`src/rtl/keyed_seq_reader.sv`:
```
// keyed_seq_reader: key-unlocked LFSR serial responder on qualified bus reads
module keyed_seq_reader #(
  parameter int STATE_W = 6,
  parameter logic [STATE_W-1:0] TAPS = 6'b110000,
  parameter logic [STATE_W-1:0] SEED = 6'b000001,
  parameter int KEY_LEN = 4,
  parameter logic [KEY_LEN*4-1:0] KEY = 16'h39C6,
  parameter logic [3:0] RELOCK = 4'hF
) (
  input  logic        clk,
  input  logic        rst,
  input  logic        sser_n,
  input  logic [13:0] ba,
  input  logic        br_w,
  input  logic        acc_stb,
  output logic        sdrd,
  output logic        sdrd_oe,
  output logic        unlocked,
  output logic [2:0]  key_idx
);
  typedef enum logic {LOCKED, STREAM} state_t;
  state_t state, state_nx;
  logic [STATE_W-1:0] lfsr, lfsr_nx;
  logic [2:0] key_nx;
  logic sdrd_nx, win, qacc;
  logic [3:0] nib, cur_nib, first_nib;
  logic unused_ba;
  assign unused_ba = ^{ba[11:8], ba[3:0]};
  assign win = ~sser_n & (ba[13:12] == 2'b01) & br_w;
  assign qacc = acc_stb & win;
  assign sdrd_oe = win;
  assign unlocked = state == STREAM;
  assign nib = ba[7:4];
  assign first_nib = KEY[KEY_LEN*4-1 -: 4];
  assign cur_nib = 4'(KEY >> (4 * (KEY_LEN - 1 - int'(key_idx))));
  always_ff @(posedge clk) begin
    if (rst) begin
      state <= LOCKED;
      key_idx <= '0;
      lfsr <= SEED;
      sdrd <= 1'b0;
    end else begin
      state <= state_nx;
      key_idx <= key_nx;
      lfsr <= lfsr_nx;
      sdrd <= sdrd_nx;
    end
  end
  always_comb begin
    state_nx = state;
    key_nx = key_idx;
    lfsr_nx = lfsr;
    sdrd_nx = sdrd;
    if (qacc) begin
      if (state == LOCKED) begin
        sdrd_nx = 1'b0;
        if (nib == cur_nib) begin
          if (key_idx == 3'(KEY_LEN - 1)) begin
            state_nx = STREAM;
            key_nx = '0;
            lfsr_nx = SEED;
          end else key_nx = key_idx + 3'd1;
        end else key_nx = (nib == first_nib) ? 3'd1 : 3'd0;
      end else if (nib == RELOCK) begin
        sdrd_nx = 1'b0;
        state_nx = LOCKED;
        key_nx = '0;
        lfsr_nx = SEED;
      end else if (lfsr == '0) begin
        sdrd_nx = 1'b0;
        lfsr_nx = SEED;
      end else begin
        sdrd_nx = lfsr[STATE_W-1];
        lfsr_nx = {lfsr[STATE_W-2:0], ^(lfsr & TAPS)};
      end
    end
  end
endmodule
```
`config.mk`:
```
export PLATFORM = asap7
export DESIGN_NAME = keyed_seq_reader
export DESIGN_NICKNAME = d
export VERILOG_FILES = /design/src/rtl/keyed_seq_reader.sv
export SDC_FILE = /design/constraint.sdc
export NUM_CORES = 1
export LEC_CHECK = 0
export BUFFER_PORTS_ARGS = -buffer_cell BUFx2_ASAP7_75t_R
export CORE_MARGIN = 1
export CORE_UTILIZATION = 57
export CORNER = WC
export DETAILED_ROUTE_END_ITERATION = 7
export PLACE_DENSITY_LB_ADDON = 0.1
export RECOVER_POWER = 50
export SYNTH_ARGS = -nofsm -noshare
export SYNTH_HDL_FRONTEND = slang
export SYNTH_SLANG_ARGS = --single-unit
```
`constraint.sdc`:
```
# times in ps, capacitances in fF
create_clock -name clk -period 1100 [get_ports clk]
set_input_delay 165 -clock clk [delete_from_list [all_inputs] [get_ports clk]]
set_output_delay 165 -clock clk [all_outputs]
set_load 2 [all_outputs]
```
==> summary.md, run 1 <==
The TritonCTS sink count was 11. The switching fraction of total power came out at 24.6%. The number of vias per cell after detailed routing was 6.33; the weighted congestion reported at the end of routability-driven placement was 0.538.

Compared with the post-synthesis result, the final layout area differs by 14.1%. The pre-antenna-repair detailed-routing pass consisted of 2 iterations. The worst max-slew margin expressed relative to the limit is 59.8%. The horizontal extent of the die was 6.65 um. The run gives 3 as the total CTS buffers. The count of pins over their slew limit was 0; the number of remaining DRC errors was 0.

Cells with a size suffix above 1 make up 39.3% of the layout. The detail route stage leaves a number of antenna-violating nets equal to 0. Averaged over all synthesized cells, the footprint is 0.118 um^2. After synthesis, the cell types taking the most area are DFFHQNx1 (26%), AO31x2 (9.5%), INVx1 (7.5%), OR5x2 (6.4%), AND4x1 (5.8%).

Global routing consumed, over all layers together, 6.49% of the routing resources. The flow ran to the end, and the final reports show no timing, DRC or antenna violations. For the total of cells resized after clock tree synthesis, the log shows 0. The y dimension of the die works out to 6.65 um. For the hold violation count in the final report, the log shows 0. The first global-routing pass estimated 359 um of wire. In this run the worst hold path is classified as flip-flop to flip-flop. Input and output buffers added on the ports amount to 16. The startpoint identified for the worst hold timing path is sdrd.

For this run the aggregate overflow at the end of global routing stands at 0. 0 antenna diodes ended up in the layout. Summed over all cells, the static leakage comes to 171 nW. The maximum number of pins on one net before global-route repair was 14. The routed design could run at a clock period as short as 451 ps. Counting the fill cells in the layout gives 111. The largest stage delay on the critical path was 133 ps. TritonCTS built the clock tree. The clock network accounts for 33.6% of the total power. The final net count is 137, and the final period utilization is 41.0%.

For the worst setup path, the data required time is 935 ps. After synthesis, the share of flip-flops with an asynchronous set or reset is 0%. Setup repair after global routing left no endpoint under its margin. The worst hold path terminates at sdrd. The core region is 19.8 um^2. Walking the worst path, the cells encountered are INVx1 > BUFx2.

The clock reaches the later pin of the worst-skew pair after 60 ps. The portion of the post-synthesis area used by sequential elements is 26.1%. The endpoint identified for the worst register-to-register timing path is lfsr[3]. In this run the post-CTS setup repair buffer count came out at 0. The run gives 1 as the Yosys warning count. The initial detailed-routing violation count is 29.

Clock root buffer: BUFx2. Routed length per instance: 1.45 um. The area of all sequential standard cells is 3.21 um^2. The longest clock path from root to sink contains 2 buffers.

Synthesis instantiated 29 different standard cells from the library. Along the worst hold path, the cell count comes to 2. The maximum ir drop on the vdd rail was 0.470 mV; the number of storage elements in the synthesis netlist was 11.

Once the floorplan was initialized, standard cells occupied 62.1% of the core. The number of top-level pins came out at 25. The tools report the number of global-route vias before repair as 884. The maximum frequency from static timing analysis was 2220 MHz; the CTS H-tree depth was 1. Along the worst path, the maximum fanout reaches 12. The wire length after detailed routing was 216 um; the data arrival time of the worst path was 286 ps. The path depth of the worst reg2reg path is 5, and the net count of the mapped netlist is 123. STA classifies the critical path endpoint as an output port. Element type at the critical path start: a flip-flop. Counting instances in the post-synthesis netlist gives the leading cell types as INVx1 (21), DFFHQNx1 (11), NAND2x1 (8), AND4x1 (7), NOR2x1 (7). Clock transition at the register clock pins on the worst setup and hold paths after CTS: 33 ps.

The dominant register cell in the synthesized netlist was DFFHQNx1. Summing every instance area after synthesis gives 12.3 um^2. The run gives 104 as the synthesized netlist cell count. Among all cell types in the netlist, the one instantiated most often is INVx1. Across all layers, the routed design uses 943 vias. The design internal power was 0.0000131 W; the final setup skew was 4.84 ps.

Max-cap violation count: 0. For the pin with the worst max-slew slack, the measured transition is 129 ps. Share of the synthesized area in the top cell type: 26.1%. In this run, flip-flops and latches consume 53.7% of the power. The logs give 0 ps for the setup TNS after final layout and 0 for the number of setup violations in the final report. The setup slack of the worst register-to-register path came out at 705 ps.

Dividing total power by cell area gives a power density of 1250 nW/um^2. The total power consumption of the routed design came out at 0.0000176 W. The run gives 7.46 um^2 as the area of the multi-input gates. For the detailed placer's ending HPWL, the log shows 171 um. The run gives 0.00000431 W as the net switching component of the power. The slowest cell on the critical path was DFFHQNx1.

The startpoint of the worst register-to-register path was key_idx[0]. Cell taking the most area after synthesis: DFFHQNx1. By startpoint and endpoint, the worst setup path is classified as flip-flop to output port. Combinational cells account for 12.7% of the total power. For the row count, the log shows 16. The number of hold buffers added after cts is 0, and the die footprint is 44.2 um^2.
-- stage by stage --
| step | utilization, % | setup WS [ps] | hold WS, ps | cell area, um^2 | std cells |
|---|---|---|---|---|---|
| floorplan | - | 648 | 99.3 | 12.3 | 104 |
| global placement | 69.3 | 606 | 102 | 13.7 | 145 |
| detailed placement | 69.3 | 603 | 103 | 13.7 | 145 |
| CTS | 70.8 | 648 | 103 | 14.0 | 149 |
| global route | 70.8 | 633 | 104 | 14.0 | 149 |
| finish | 70.8 | 649 | 103 | 14.0 | 149 |
-- flip-flops by register name, summed over array words and instances, names as in the netlist --
register,flops
lfsr,6
key_idx,3
sdrd,1
unlocked,1
-- routing by layer --
layer,global-route usage [%],vias to the layer above,routed length (um)
M1,-,390,-
M4,3.53,12,23
M5,2.21,0,8
M3,11.0,57,97
M7,0,-,0
M2,15.4,484,87
M6,0,0,0
-- final cells by class --
cell class	instances	share of cell area, %
clock buffer	4	2.08
inverter	22	6.96
multi-input combinational	64	53.2
sequential	11	22.8
tap	32	6.65
timing repair buffer	16	8.31
-- kinds of logic after synthesis --
kind of cell / synth area share [%]
and+or+nand+nor: 35.3
buffers and inverters: 13.3
AOI/OAI and AO/OA: 22.7
DFF: 26.1
xor gates and xnor gates: 2.61
-- layout by cell type, fill, tap and decap left out, drive strengths merged, types with 2 or more instances in the layout --
cell type / instances
BUF: 20
AND3: 2
NAND2: 8
OR4: 3
AO31: 5
AO32: 2
NOR2: 7
OA21: 5
INV: 22
OR5: 7
OA211: 2
AND4: 7
AOI21: 2
OR3: 4
DFFHQN: 11
OR2: 2
-- worst max-delay path: cells and delay by family, from the launching register on --
kind                   cells  cell delay, ps
DFF                        1             133
buffers and inverters      2              92
-- power groups by stage --
stage	clock (W)	sequential, W	combinational (W)
final	0.00000589	0.00000943	0.00000224
after global routing	0.00000619	0.00000942	0.00000236
after CTS	0.00000597	0.00000942	0.00000223
after detailed placement	0	0.00000978	0.00000223
after global placement	0	0.00000978	0.00000218
after floorplan	0	0.00000973	0.00000141
-- how the worst max path moves through the flow --
stage / endpoint / slack (ps) / from
2_1_floorplan: key_idx[2] / 648 / ba[7]
3_3_place_gp: lfsr[3] / 606 / acc_stb
3_5_place_dp: lfsr[3] / 603 / acc_stb
4_1_cts: unlocked / 648 / unlocked
5_1_grt: unlocked / 633 / unlocked
6_report: unlocked / 649 / unlocked
No activity file was read; power rests on OpenSTA's default activity.
==> inputs of run 2 (changes only) <==
- CORE_UTILIZATION: 57 -> 47
- clock period: 1100 -> 390 ps (I/O delays scaled with it)
==> summary.md, run 2 (synthesis gave the netlist of run 1 again) <==
The run finished with clean final reports. The hold violation count in the final report came out at 0 (unchanged). Fraction of final layout cells with drive strength greater than 1: 40.5% (+1.2 points). TritonCTS built the clock tree. Total global routing track utilization: 5.73% (-0.76 points). The tools report the final setup skew as 4.37 ps (-0.468 ps). For the final worst setup slack, the log shows 21.3 ps (-628 ps). The maximum number of pins on one net before global-route repair was 14 (unchanged). The required arrival time at the worst endpoint is 448 ps (-487 ps), and the clock transition at the register clock pins on the worst setup and hold paths after CTS is 36 ps (+3 ps). The routed length per instance works out to 1.39 um (-3.8%). The worst max-slew margin expressed relative to the limit is 61.3% (+1.5 points), and the horizontal extent of the die is 7.12 um (+7.1%). The count of pins over their slew limit is 0 (unchanged).

The tools report the number of buffers inserted by post-CTS setup repair as 0 (unchanged). Number of remaining DRC errors: 0 (unchanged). The total of cells resized after clock tree synthesis came out at 0 (unchanged).

The y dimension of the die was 7.12 um (+7.1%); the layout overhead on the synthesized area was 17.3%. The max-cap violation count is 0 (unchanged). For the area of all placed cells without fillers, the log shows 14.4 um^2 (+2.8%). The library cell used most frequently in the layout, excluding fill and tap cells, is BUFx2. The path with the worst hold slack has its endpoint at sdrd.

The initial detailed-routing violation count is 14 (-52%). The run gives 25 (unchanged) as the number of top-level pins. The count of inserted antenna diode cells is 0 (unchanged), and the design internal power is 0.0000369 W (+180%). The largest registers in the layout are lfsr (6), key_idx (3). The static power due to leakage was 175 nW (+2.9%). The switching fraction of total power was 25.6% (+1.1 points). In the layout the commonest cells are BUFx2 (24), INVx1 (22), DFFHQNx1 (11). The tools report the element type at the critical path start as a flip-flop. The power per cell area is 3460 nW/um^2 (+180%), and the remaining global-route overflow is 0 (unchanged). The worst setup path is captured at a flip-flop.

Wire length the detailed router placed on M2: 82 um (-5.7%). For the final net count, the log shows 141 (+2.9%). Setup repair after global routing left no endpoint under its margin. The total via count after detailed routing came out at 936 (-0.74%). The number of vias per cell after detailed routing was 5.96 (-5.8%); the number of cells in the finished layout apart from fillers was 157 (+5.4%).

The tools report the setup TNS after final layout as 0 ps (unchanged). In this run the critical register-to-register path is launched from key_idx[0]. The maximum frequency from static timing analysis is 2710 MHz, and the number of optimization iterations in the first detailed-route pass is 2 (unchanged). The detailed placer's ending HPWL was 180 um (+5.5%); the number of input and output port buffers inserted was 16 (unchanged). The wire length on M4 was 15 um (-35%). The tools report the reg-to-reg endpoint as lfsr[2].

The final period utilization came out at 94.5%. The logs give 367 um (+2.2%) for the global-route wire length before repair and 3 (unchanged) for the total CTS buffers. Die footprint: 50.6 um^2 (+15%). The row count is 18 (+2), and the path depth of the worst reg2reg path is 5 (unchanged).

The number of instances on the worst hold path is 2 (unchanged), and the length of routed M3 wiring is 110 um (+13%). The setup slack of the worst register-to-register path was 21 ps (-683 ps). The register with the highest flop count was lfsr. The number of flip-flops in the largest register came out at 6 (unchanged).

The number of buffers between clock root and the deepest sink is 2 (unchanged). The tools report the share of power burned in the clock network as 34.7% (+1.1 points). The total of fill cells in the finished design is 156 (+41%), and the weighted congestion reported at the end of routability-driven placement is 0.488 (-9.2%). The clock period minus final worst setup slack was 369 ps. The number of global-route vias before repair was 893 (+1.0%).

The remaining number of nets flagged by the antenna check after routing is 0 (unchanged). The startpoint identified for the worst hold timing path is rst. The tools report the wire length after detailed routing as 219 um (+1.4%). The CTS H-tree depth is 1 (unchanged). For the area of the core region, the log shows 24.7 um^2 (+24%). The data arrival time of the worst path is 426 ps (+141 ps), and the part of the power in registers is 53.1% (-0.6 points). The run gives 153 (+5.5%) as the number of placed instances with taps included. The tools report the share of total power in combinational logic as 12.2% (-0.5 points).

The tools report the number of setup violations in the final report as 0 (unchanged). The run gives 49.9% (-12 points) as the starting utilization of the core area. The instance area at placement came out at 14.2 um^2 (+3.0%). The maximum ir drop on the vdd rail was 1.51 mV (+220%). The class of the most critical hold timing path was input port to flip-flop. The pre-CTS worst setup slack is -0.0829 ps (-604 ps), and the source-to-sink clock delay at the later pin of the worst-skew pair is 60 ps (about the same). For the TritonCTS sink count, the log shows 11 (unchanged). Kind of critical path: flip-flop to flip-flop.

The net switching component of the power is 0.0000128 W (+200%), and the number of hold buffers added after cts is 0 (unchanged). The peak fanout along the critical path was 5 (-7); the share of the core filled with cells in the final layout was 58.5% (-12 points). The transition time of the tightest slew-check pin was 124 ps (-4.89 ps). The tree is rooted in a BUFx2.
run 2: cell types whose count changed in the layout (fill, tap and decap cells not counted), sizes merged:
cell / before / now
BUF: 20 / 24
run 2: stage by stage:
stage	power (W)	hold slack (ps)
final	0.0000499	41.6
after global routing	0.0000513	40.9
after CTS	0.0000502	40.7
after detailed placement	0.0000336	103
after global placement	0.0000336	102
after floorplan	0.0000311	85.5
run 2: cell type report:
| cell class | count | area (um^2) | area share, % |
|---|---|---|---|
| clock buffers | 4 | 0.292 | 2.02 |
| inverters | 22 | 0.962 | 6.67 |
| multi-input cells | 64 | 7.46 | 51.7 |
| flip-flops and latches | 11 | 3.21 | 22.2 |
| well taps | 36 | 1.05 | 7.27 |
| repair buffers | 20 | 1.46 | 10.1 |
run 2: critical path, stage by stage (launching register included):
cell	delay, ps
DFFHQNx1	99
BUFx2	44
OR2x4	51
OR4x1	69
AO21x1	65
AO31x2	37
run 2: worst max-delay path by stage:
stage,startpoint,to,cells after the start
floorplan,key_idx[2],key_idx[2],6
global placement,acc_stb,lfsr[5],6
detailed placement,acc_stb,lfsr[4],6
CTS,key_idx[0],lfsr[2],5
global route,key_idx[0],lfsr[2],5
finish,key_idx[0],lfsr[2],5
run 2: power groups by stage:
| stage | combinational (W) | clock [W] | sequential, W |
|---|---|---|---|
| floorplan | 0.00000374 | 0 | 0.0000274 |
| global placement | 0.00000603 | 0 | 0.0000275 |
| detailed placement | 0.00000613 | 0 | 0.0000275 |
| CTS | 0.00000614 | 0.0000176 | 0.0000265 |
| global route | 0.00000647 | 0.0000184 | 0.0000265 |
| finish | 0.00000611 | 0.0000173 | 0.0000265 |
run 2: per-layer routing:
layer	GRT usage (%)	vias up	part of all wire [%]
M1	-	398	-
M2	11.0	489	37
M3	11.6	33	50
M4	2.92	16	6.8
M5	2.47	0	4.6
M6	0	0	0
M7	0	-	0
==> inputs of run 3 (changes only) <==
- SETUP_SLACK_MARGIN: not set -> 30.0
==> summary.md, run 3 (synthesis gave the netlist of run 1 again) <==
The run finished with clean final reports. The routed length per instance is 1.34 um (-3.8%). The kind of capture point of the worst setup path is a flip-flop. Power per cell area: 3410 nW/um^2 (-1.5%). The final period utilization was 92.7% (-1.8 points). Category of cells accounting for the largest share of critical-path delay: simple AND/OR/NAND/NOR gates. The slowest cell on the critical path is DFFHQNx1.

For the TritonCTS sink count, the log shows 11 (unchanged). The run gives 0 ps (unchanged) as the setup TNS after final layout. The tools report the number of buffers between clock root and the deepest sink as 2 (unchanged). The number of remaining DRC errors was 0 (unchanged).

The peak fanout along the critical path was 7 (+2). The critical path buffer and inverter count works out to 2 (+1). The share of total power in combinational logic was 12.5% (+0.3 points); the initial detailed-routing violation count was 13 (-1). The hold violation count in the final report came out at 0 (unchanged). The run gives 433 ps (-15 ps) as the required arrival time at the worst endpoint.

The most common cell after layout, fill and taps aside was BUFx2. The run gives 178 um (-1.5%) as the detailed placer's ending HPWL. The clock period minus final worst setup slack is 362 ps (-7.21 ps), and the number of optimization iterations in the first detailed-route pass is 3 (+1). Design internal power: 0.0000370 W (+0.18%). The weighted congestion reported at the end of routability-driven placement was 0.477 (-2.3%).

Minimum hold slack: 43.4 ps (+1.80 ps). The tools report the final net count as 142 (+0.71%). Die footprint: 50.6 um^2 (unchanged).

The starting utilization of the core area came out at 49.9% (unchanged). The number of top-level pins is 25 (unchanged). The maximum number of pins on one net before global-route repair is 14 (unchanged). TritonCTS built the clock tree.

For the total CTS buffers, the log shows 3 (unchanged). For the total global routing track utilization, the log shows 5.50% (-0.23 points). The tools report the global-route wire length before repair as 351 um (-4.4%).

The remaining number of nets flagged by the antenna check after routing came out at 0 (unchanged). The number of global-route vias before repair came out at 862 (-3.5%). For the total via count after detailed routing, the log shows 910 (-2.8%). For the wire length the detailed router placed on M2, the log shows 80 um (-2.4%). Horizontal extent of the die: 7.12 um (unchanged). The fraction of final layout cells with drive strength greater than 1 was 41.8% (+1.3 points). The static power due to leakage is 178 nW (+1.5%). The number of flip-flops in the largest register is 6 (unchanged), and the wire length on M4 is 15 um (unchanged). The run gives 1.46 mV (-3.4%) as the maximum ir drop on the vdd rail. The tools report the net switching component of the power as 0.0000123 W (-3.5%). The tools report the number of hold buffers added after cts as 0 (unchanged). The y dimension of the die is 7.12 um (unchanged). The switching fraction of total power works out to 24.9% (-0.72 points). The maximum frequency from static timing analysis came out at 2770 MHz (+2.0%). The tools report the length of routed M3 wiring as 106 um (-3.6%). The top cell types in the final layout, fill and taps aside, are BUFx2 (24), INVx1 (22), DFFHQNx1 (11).

Row count: 18 (unchanged). The logs give 34.0% (-0.7 points) for the share of power burned in the clock network and 24.7 um^2 (unchanged) for the area of the core region. The run gives 0 (unchanged) as the count of inserted antenna diode cells. The tightest min-delay check is of the input port to flip-flop type. For the number of setup violations in the final report, the log shows 0 (unchanged).

For the remaining global-route overflow, the log shows 0 (unchanged). Register with the highest flop count: lfsr. Number of input and output port buffers inserted: 16 (unchanged). The CTS H-tree depth came out at 1 (unchanged). The wire length after detailed routing was 212 um (-3.2%); the part of the power in registers was 53.5% (+0.4 points). The transition time of the tightest slew-check pin was 123 ps (-1.33 ps). The most numerous cell type found on the critical path is AND4x1. The setup path with the least slack is of type flip-flop to flip-flop.

The element type at the critical path start was a flip-flop. The number of vias per cell after detailed routing is 5.76 (-3.4%). The largest registers in the layout are lfsr (6), key_idx (3). The layout overhead on the synthesized area is 18.1%.

For the source-to-sink clock delay at the later pin of the worst-skew pair, the log shows 59 ps (about the same). Final setup skew: 4.08 ps (-0.291 ps). Traced cell by cell, the critical path runs through BUFx2 > INVx1 > OR3x1 > AND4x1 > AND4x1 > OA211x2. The max-cap violation count was 0 (unchanged). The clock transition at the register clock pins on the worst setup and hold paths after CTS was 33 ps (-2 ps); the worst max-slew margin expressed relative to the limit was 61.7% (+0.41 points). The largest stage delay on the critical path came out at 87 ps (-11 ps).

The cell sitting at the root of the clock tree is a BUFx2. The count of pins over their slew limit came out at 0 (unchanged). The run gives 404 ps (-22 ps) as the data arrival time of the worst path. Setup repair after global routing could not meet its margin everywhere.
[run 3: layout make-up]
class | instances | area (um^2)
repair buffers | 21 | 1.55
fillers | 159 | 10.1
flip-flops and latches | 11 | 3.21
clock buffers | 4 | 0.292
inverters | 22 | 0.962
well taps | 36 | 1.05
multi-input cells | 64 | 7.48
[run 3: layer usage]
| layer | vias to the layer above | track usage [%] | part of all wire [%] |
|---|---|---|---|
| M1 | 400 | - | - |
| M2 | 471 | 10.6 | 38 |
| M3 | 27 | 10.9 | 50 |
| M4 | 12 | 2.75 | 7.1 |
| M5 | 0 | 2.56 | 4.2 |
| M6 | 0 | 0 | 0 |
| M7 | - | 0 | 0 |
[run 3: power groups by stage]
stage / Combinational, W / Clock, W / Sequential [W]
3_3_place_gp: 0.00000603 / 0 / 0.0000275
4_1_cts: 0.00000612 / 0.0000174 / 0.0000265
5_1_grt: 0.00000647 / 0.0000181 / 0.0000265
3_5_place_dp: 0.00000612 / 0 / 0.0000275
6_report: 0.00000618 / 0.0000168 / 0.0000265
2_1_floorplan: 0.00000375 / 0 / 0.0000274
[run 3: path summary, 6_finish.rpt]
kind | startpoint | end | slack, ps | depth (start not counted)
setup / recovery | key_idx[2] | key_idx[2] | 28 | 6
hold reg to reg | sdrd | sdrd | 103 | 2
setup reg to reg | key_idx[2] | key_idx[2] | 28 | 6
hold / removal | rst | sdrd | 43 | 2
[run 3: worst reg2reg max path: stages (launching register included)]
cell,delay [ps]
DFFHQNx1,87
BUFx2,44
INVx1,45
OR3x1,39
AND4x1,46
AND4x1,48
OA211x2,39
[run 3: timing repair]
| action | CTS | global route |
|---|---|---|
| pin swaps | 0 | 3 |
| gates resized for setup | 1 | 3 |
| setup buffers | 0 | 1 |
| endpoints found under the setup margin | 5 | 7 |
[run 3: stage by stage]
stage	util, %	worst slack (ps)	power (W)	instances	cell area [um^2]
floorplan	-	5.72	0.0000311	104	12.3
CTS	58.6	31.9	0.0000500	157	14.5
finish	58.9	28.5	0.0000495	158	14.5
global placement	57.4	3.47	0.0000336	153	14.2
detailed placement	57.4	1.16	0.0000336	153	14.2
global route	58.9	14.2	0.0000511	158	14.5
